File: src/rtl/neopix_pkg.sv
// Shared types and helpers for the WS2812 (NeoPixel) serializer.
// Converts nanosecond timings into whole system-clock cycles.
package neopix_pkg;

    localparam int BYTE_W = 8;

    typedef enum logic [1:0] {
        IDLE  = 2'd0,
        HIGH  = 2'd1,
        LOW   = 2'd2,
        LATCH = 2'd3
    } state_t;

    // Truncating conversion; the clock is assumed to be a whole number of MHz.
    function automatic int ns_to_cyc(input int clock, input int ns);
        return (clock / 1000000) * ns / 1000;
    endfunction

endpackage

File: src/rtl/neopix_encoder.sv
// Serializes bytes MSB first into the single-wire WS2812 NRZ waveform,
// followed by a low latch gap and a one-cycle frame_done_o pulse.
module neopix_encoder
    import neopix_pkg::*;
#(
    parameter int SYSTEM_CLOCK = 50000000,
    parameter int T0H_NS       = 400,
    parameter int T1H_NS       = 800,
    parameter int BIT_NS       = 1250,
    parameter int LATCH_US     = 60
) (
    input  logic              clk_i,
    input  logic              reset_ni,
    input  logic [BYTE_W-1:0] data_i,
    input  logic              valid_i,
    input  logic              last_i,
    output logic              ready_o,
    output logic              dout_o,
    output logic              busy_o,
    output logic              frame_done_o,
    output logic              underrun_o
);

    localparam int T0H_CYC   = ns_to_cyc(SYSTEM_CLOCK, T0H_NS);
    localparam int T1H_CYC   = ns_to_cyc(SYSTEM_CLOCK, T1H_NS);
    localparam int BIT_CYC   = ns_to_cyc(SYSTEM_CLOCK, BIT_NS);
    localparam int LATCH_CYC = ns_to_cyc(SYSTEM_CLOCK, LATCH_US * 1000);
    localparam int TIMER_W   = $clog2(LATCH_CYC + 1);
    localparam int IDX_W     = $clog2(BYTE_W);

    // Timer reload values are "cycles minus one": a phase ends when the timer reads zero.
    localparam logic [TIMER_W-1:0] T0H_LD   = TIMER_W'(T0H_CYC - 1);
    localparam logic [TIMER_W-1:0] T1H_LD   = TIMER_W'(T1H_CYC - 1);
    localparam logic [TIMER_W-1:0] LOW0_LD  = TIMER_W'(BIT_CYC - T0H_CYC - 1);
    localparam logic [TIMER_W-1:0] LOW1_LD  = TIMER_W'(BIT_CYC - T1H_CYC - 1);
    localparam logic [TIMER_W-1:0] LATCH_LD = TIMER_W'(LATCH_CYC - 1);
    localparam logic [IDX_W-1:0]   IDX_TOP  = IDX_W'(BYTE_W - 1);

    if (SYSTEM_CLOCK % 1000000 != 0 || T0H_CYC == 0 || T0H_CYC >= T1H_CYC ||
        T1H_CYC >= BIT_CYC || BIT_CYC > LATCH_CYC + 1) begin : g_param_check
        $error("neopix_encoder: inconsistent timing parameters");
    end

    state_t              state_q, state_d;
    logic [TIMER_W-1:0]  timer_q, timer_d;
    logic [BYTE_W-1:0]   shift_q, shift_d;
    logic [IDX_W-1:0]    idx_q, idx_d;
    logic                last_q, last_d;
    logic                dout_q, dout_d;
    logic                frame_done_q, frame_done_d;
    logic                underrun_q, underrun_d;
    logic                load;
    logic                phase_end;

    always_comb begin
        state_d      = state_q;
        timer_d      = timer_q;
        shift_d      = shift_q;
        idx_d        = idx_q;
        last_d       = last_q;
        frame_done_d = 1'b0;
        underrun_d   = 1'b0;
        ready_o      = 1'b0;
        load         = 1'b0;
        phase_end    = (timer_q == '0);

        unique case (state_q)
            IDLE: begin
                ready_o = 1'b1;
                load    = valid_i;
            end
            HIGH: begin
                if (phase_end) begin
                    state_d = LOW;
                    timer_d = shift_q[BYTE_W-1] ? LOW1_LD : LOW0_LD;
                end else begin
                    timer_d = timer_q - TIMER_W'(1);
                end
            end
            LOW: begin
                if (!phase_end) begin
                    timer_d = timer_q - TIMER_W'(1);
                end else if (idx_q != '0) begin
                    state_d = HIGH;
                    shift_d = {shift_q[BYTE_W-2:0], 1'b0};
                    idx_d   = idx_q - IDX_W'(1);
                    timer_d = shift_q[BYTE_W-2] ? T1H_LD : T0H_LD;
                end else if (last_q) begin
                    state_d = LATCH;
                    timer_d = LATCH_LD;
                end else begin
                    // Zero-gap handoff: a waiting byte starts its first high phase immediately.
                    ready_o = 1'b1;
                    load    = valid_i;
                    if (!valid_i) begin
                        state_d    = LATCH;
                        timer_d    = LATCH_LD;
                        underrun_d = 1'b1;
                    end
                end
            end
            LATCH: begin
                if (phase_end) begin
                    state_d      = IDLE;
                    frame_done_d = 1'b1;
                end else begin
                    timer_d = timer_q - TIMER_W'(1);
                end
            end
            default: state_d = IDLE;
        endcase

        if (load) begin
            state_d = HIGH;
            shift_d = data_i;
            last_d  = last_i;
            idx_d   = IDX_TOP;
            timer_d = data_i[BYTE_W-1] ? T1H_LD : T0H_LD;
        end

        dout_d = (state_d == HIGH);
    end

    always_ff @(posedge clk_i or negedge reset_ni) begin
        if (!reset_ni) begin
            state_q      <= IDLE;
            timer_q      <= '0;
            shift_q      <= '0;
            idx_q        <= '0;
            last_q       <= 1'b0;
            dout_q       <= 1'b0;
            frame_done_q <= 1'b0;
            underrun_q   <= 1'b0;
        end else begin
            state_q      <= state_d;
            timer_q      <= timer_d;
            shift_q      <= shift_d;
            idx_q        <= idx_d;
            last_q       <= last_d;
            dout_q       <= dout_d;
            frame_done_q <= frame_done_d;
            underrun_q   <= underrun_d;
        end
    end

    assign dout_o       = dout_q;
    assign busy_o       = (state_q != IDLE);
    assign frame_done_o = frame_done_q;
    assign underrun_o   = underrun_q;

endmodule

File: config.mk
export PLATFORM = ihp-sg13g2
export DESIGN_NAME = neopix_encoder
export DESIGN_NICKNAME = d
export VERILOG_FILES = /design/src/rtl/neopix_pkg.sv /design/src/rtl/neopix_encoder.sv
export SDC_FILE = /design/constraint.sdc
export NUM_CORES = 1
export LEC_CHECK = 0
export BUFFER_PORTS_ARGS = -buffer_cell sg13g2_buf_2
export CELL_PAD_IN_SITES_DETAIL_PLACEMENT = 1
export CELL_PAD_IN_SITES_GLOBAL_PLACEMENT = 1
export CORE_MARGIN = 20
export CORE_UTILIZATION = 47
export DETAILED_ROUTE_END_ITERATION = 16
export GPL_TIMING_DRIVEN = 0
export HOLD_SLACK_MARGIN = 0.12
export PLACE_DENSITY = 0.89
export SYNTH_ARGS = -nofsm -noshare
export SYNTH_HDL_FRONTEND = slang
export SYNTH_SLANG_ARGS = --single-unit
File: constraint.sdc
create_clock -name clk_i -period 1.69 [get_ports clk_i]
set_clock_uncertainty 0.2 [all_clocks]
set_input_delay 0 -clock clk_i [delete_from_list [all_inputs] [get_ports clk_i]]
set_output_delay 0 -clock clk_i [all_outputs]
set_load 0.03 [all_outputs]
### Word level (Yosys, flattened, before mapping)

Index checks and enable logic that the tools add are counted.

* $add $sub $neg: 2
* eq/ne operators: 6
* mux-type cells: 42
* reduce and logical (&&, ||, !) cells: 10

Operators with widths (count)
* 12-bit 2-to-1 mux: 7
* 12-bit case mux with 3 select lines: 1
* 8-bit 2-to-1 mux: 4
* 6-bit 2-to-1 mux: 3
* 2-bit 2-to-1 mux: 7
* 1-bit 2-to-1 mux: 13
* 12-bit logical NOT: 1
* 3-bit 2-to-1 mux: 4
* 12-bit by 1-bit subtractor with 12-bit output, second input constant: 1
* 2-bit nonzero test: 4
* 6-bit != test, second input constant: 1
* 2-bit case mux with 3 select lines: 1
* 3-bit AND reduction: 2
* 2-bit by 1-bit == test with 1-bit output, second input constant: 2
* 2-bit == test, second input constant: 2
* 1-bit case mux with 2 select lines: 2
* 4-bit nonzero test: 1
* 3-bit != test, second input constant: 1
* 3-bit nonzero test: 1
* 3-bit by 1-bit subtractor with 3-bit output, second input constant: 1
* 2-bit logical NOT: 1

* flip-flop bits (word level): 29
* input port bits: 12
* logic and storage cells: 68

### Longest topological paths before layout

* depth in word-level cells: 7
* gate-level depth with buffers: 8
* gate-level depth less buffers: 6

### Worst setup path before layout

OpenSTA, ideal clock, no wires.

* kind: register to register
* start: register timer_q[0]
* end: register shift_q[7]
* setup time: 0.122 ns
* arrival time: 1.243 ns
* setup slack: 0.126 ns
* stages on the path, launching flop included: 8
* buffers on the path: 2
* cells stage by stage: dfrbpq_1 > or4_1 > buf_4 > or3_1 > buf_4 > nor3_2 > mux2_1 > mux2_1

* cells in the longest elaborated chain, start to end: 5
* elaborated cells between the ends (all ways): 8

Ends and longest elaborated chain
* from (decl): RTL line neopix_encoder.sv:45 `logic [TIMER_W-1:0] timer_q, timer_d;`
* from (signal assigned): RTL line neopix_encoder.sv:136 `timer_q <= timer_d;`
* 12-bit logical NOT *: RTL line neopix_encoder.sv:65 `phase_end = (timer_q == '0);`
* 1-bit 2-to-1 mux: RTL line neopix_encoder.sv:81 `if (!phase_end) begin`
* 1-bit case mux with 2 select lines: RTL line neopix_encoder.sv:67 `unique case (state_q)`
* 2-bit nonzero test (no source line)
* 3-bit AND reduction (no source line)
* to (signal assigned): RTL line neopix_encoder.sv:137 `shift_q <= shift_d;`
* to (decl): RTL line neopix_encoder.sv:46 `logic [BYTE_W-1:0] shift_q, shift_d;`

Mark *: on every way between the ends. The rest lies on a longest branch, timed or not.
A chain may end at the register's enable or synchronous reset.

### Worst setup path in the final report

* start: register timer_q[1]
* end: register timer_q[11]

* cells in the longest elaborated chain, start to end: 5
* elaborated cells between the ends (all ways): 13

Ends and longest elaborated chain
* parallel branches: the longest is 5 deep, another holds 12-bit by 1-bit subtractor with 12-bit output

Several ways; the timed one is not identified. The select of a mux whose other input is x is not followed.

==> impl_metrics.env <==
export IMPL_outcome="complete, but fails checks"
export IMPL_violations="setup timing"
export IMPL_hp_start="last_i"
export IMPL_clock_sinks=29
export IMPL_antenna_found_initial=0
export IMPL_finalMaxSlewViolations=0
export IMPL_cts_made_buffers=9
export IMPL_drive_gt1_share_pct=17.9
export IMPL_intPower_uw=1180
export IMPL_cp_cell_sequence="or4_1 -> buf_8 -> buf_16 -> or3_1 -> buf_8 -> buf_1 -> o21ai_1 -> buf_1 -> o21ai_1 -> a21oi_1"
export IMPL_power_density_nw_per_um2=364
export IMPL_r2r_start="timer_q[1]$_DFFE_PN0P_"
export IMPL_cts_tree="done"
export IMPL_core_um2=6020
export IMPL_ys_ff_latch=29
export IMPL_grt_max_degree=9
export IMPL_start_kind="flop"
export IMPL_synth_area_leaders="dfrbpq_1 47%, o21ai_1 7.5%, nand2_1 6.0%, a22oi_1 4.3%, nor2_1 3.9%"
export IMPL_diodes=0
export IMPL_drc_errors=0
export IMPL_boundaryPins=17
export IMPL_cpPeakStageDelay_ns=0.23
export IMPL_synth_top_cell_area_share_pct=47.3
export IMPL_path_class="flop to flop"
export IMPL_die_x_um=120
export IMPL_arrival_ns=1.68
export IMPL_area_growth_syn_to_layout_pct=33.2
export IMPL_pwr_share_clk_pct=26.6
export IMPL_power_share_switching_pct=18.8
export IMPL_endpoint_kind="flop"
export IMPL_synth_area_um2=3000
export IMPL_post_drt_wl_per_cell_um=33.7
export IMPL_fp_row_count=20
export IMPL_vias=1965
export IMPL_setup_viol_count_final=13
export IMPL_crit_slowest_cell="or4_1"
export IMPL_drv_cap=0
export IMPL_place_gp_congestion=0.483
export IMPL_fin_ws_ns=-0.0997
export IMPL_totalPowerFinal_uw=1460
export IMPL_grt_pass1_vias=1781
export IMPL_dr_wl_metal3_um=3400
export IMPL_p_switching_uw=274
export IMPL_hold_viol_final=0
export IMPL_h_tree_depth=3
export IMPL_avgSynthCellArea_um2=15.6
export IMPL_viasPerCell=7.20
export IMPL_ant_nets=0
export IMPL_p_comb_share_pct=8.6
export IMPL_grt_ovfl_total=0
export IMPL_drt_initial_drc_count=227
export IMPL_period_minus_slack_ns=1.79
export IMPL_root_buffer="buf_4"
export IMPL_fmax_ghz=0.559
export IMPL_maxSlewHeadroom_pct=81.2
export IMPL_n_tap_cell=0
export IMPL_pwr_share_seq_pct=64.8
export IMPL_clkLatencyLatePin_ns=0.22
export IMPL_syn_nets=204
export IMPL_irDropWorstVdd_mv=3.17
export IMPL_dp_slack_ns=-0.346
export IMPL_syn_instance_count=192
export IMPL_routed_wl_um=9190
export IMPL_yosysUniqueCellTypes=28
export IMPL_final_net_count=284
export IMPL_p_leak_uw=0.121
export IMPL_rsz0062_at_grt="true"
export IMPL_drtPass1Iterations=4
export IMPL_cts_buffer_depth=2
export IMPL_fin_crit_sh_pct=106
export IMPL_start_util_pct=49.9
export IMPL_wl_metal4_um=1030
export IMPL_yosysWarnings=1
export IMPL_dieHeight_um=120
export IMPL_synth_flop_cell="dfrbpq_1"
export IMPL_path_max_fanout=8
export IMPL_die_area_um2=14400
export IMPL_io_buffer_count=16
export IMPL_tightestPinTransition_ns=0.472
export IMPL_grt_pass1_wl_um=12000
export IMPL_whs_ns=0.139
export IMPL_tns_ns=-0.728
export IMPL_cp_data_required_time_ns=1.58
export IMPL_worstHoldPathType="primary input to flop"
export IMPL_hpwl_um=5170
export IMPL_wl_metal2_um=4720
export IMPL_drv_fanout=0
export IMPL_startpoint="timer_q[1]$_DFFE_PN0P_"
export IMPL_yosysTopAreaCell="dfrbpq_1"
export IMPL_seq_area_frac_synth_pct=47.3
export IMPL_track_usage_pct=7.75
export IMPL_dr_max_layer_used="Metal5"
export IMPL_clk_pin_slew_ns=0.04
flip-flops by register name, indices dropped and copies added, names as in the netlist:
name and flops:
timer_q 12, state_q 2, dout_o 1, underrun_o 1
shift_q 8, frame_done_o 1, idx_q 3, last_q 1
synthesized netlist by cell type, types with 3 or more instances:
library cell / instances
a21o_1: 3
a21oi_1: 8
a221oi_1: 6
a22oi_1: 12
and2_1: 3
buf_1: 5
dfrbpq_1: 29
inv_1: 6
mux2_1: 5
nand2_1: 25
nand2b_1: 5
nand3_1: 10
nand3b_1: 3
nor2_1: 16
nor3_1: 9
o21ai_1: 25
or3_1: 3
or4_1: 3
metal layers:
layer / vias up / global-route usage, %
Metal1: 882 / -
Metal2: 947 / 21.8
Metal3: 133 / 10.2
Metal4: 3 / 0.706
Metal5: - / 0
critical path: cells and delay by family (launching register included):
kind	cells	cell delay, ns
AND/OR/NAND/NOR	2	0.40
AO/OA/AOI/OAI	3	0.34
flip-flops	1	0.19
buffers and inverters	5	0.51
placed cells by master, fill, tap and decap left out:
master / n
a21o_1: 3
a21oi_1: 7
a21oi_2: 1
a221oi_1: 6
a22oi_1: 12
and2_1: 3
and3_1: 1
buf_1: 31
buf_16: 2
buf_2: 22
buf_4: 10
buf_8: 3
dfrbpq_1: 26
dfrbpq_2: 3
dlygate4sd3_1: 18
inv_1: 8
inv_2: 1
mux2_1: 5
nand2_1: 23
nand2_2: 2
nand2b_1: 5
nand3_1: 10
nand3b_1: 3
nor2_1: 15
nor2_2: 1
nor2b_1: 2
nor3_1: 8
nor3_2: 3
nor4_1: 2
nor4_2: 1
o21ai_1: 25
or2_1: 2
or3_1: 3
or4_1: 3
xnor2_1: 2
xor2_1: 1
repair_timing:
item | 4_1_cts | 5_1_grt
gates cloned | 0 | 0
setup buffers | 5 | 20
endpoints found under the setup margin | 25 | 20
pin swaps | 3 | 12
hold endpoints to repair | 42 | 0
resized for setup | 11 | 15
hold buffers | 18 | 0
power groups by stage:
stage / Clock, uW / Combinational, uW / Sequential, uW
global placement: 0 / 81.4 / 949
finish: 388 / 125 / 945
global route: 423 / 134 / 945
CTS: 381 / 107 / 945
floorplan: 0 / 53.9 / 944
detailed placement: 0 / 86.9 / 952
final timing paths:
check / slack (ns) / endpoint / cells after the start
max in group asynchronous: 0.56 / shift_q[1]$_DFFE_PN0P_ / 4
hold / removal: 0.14 / last_q$_DFFE_PN0P_ / 3
hold reg to reg: 0.14 / idx_q[2]$_DFFE_PN0P_ / 2
setup / recovery: -0.1 / timer_q[11]$_DFFE_PN0P_ / 10
setup reg to reg: -0.1 / timer_q[11]$_DFFE_PN0P_ / 10
min in group asynchronous: 0.35 / timer_q[6]$_DFFE_PN0P_ / 3
cell families (layout without fill, tap and decap cells):
kind of cell,Yosys count,after routing,synth area share (%)
xor gates and xnor gates,3,3,1.45
AOI/OAI and AO/OA,54,54,18.5
muxes,5,5,3.02
buffers and inverters,14,95,3.56
DFF,29,29,47.3
and+or+nand+nor,87,87,26.2
cell type report:
| class | count | area, um^2 |
|---|---|---|
| plain buffers | 8 | 94.3 |
| clock buffers | 9 | 131 |
| clock inverters | 3 | 16.3 |
| fillers | 414 | 2020 |
| inverters | 6 | 34.5 |
| multi-input cells | 149 | 1500 |
| flip-flops and latches | 29 | 1430 |
| repair buffers | 69 | 800 |
stage by stage:
step / instances / utilization, % / instance area (um^2)
3_5_place_dp: 218 / 53.5 / 3220
5_1_grt: 273 / 66.4 / 4000
2_1_floorplan: 192 / - / 3000
6_report: 273 / 66.4 / 4000
3_3_place_gp: 208 / 52.3 / 3150
4_1_cts: 253 / 61.9 / 3730
Power figures use the tool's default switching activity.
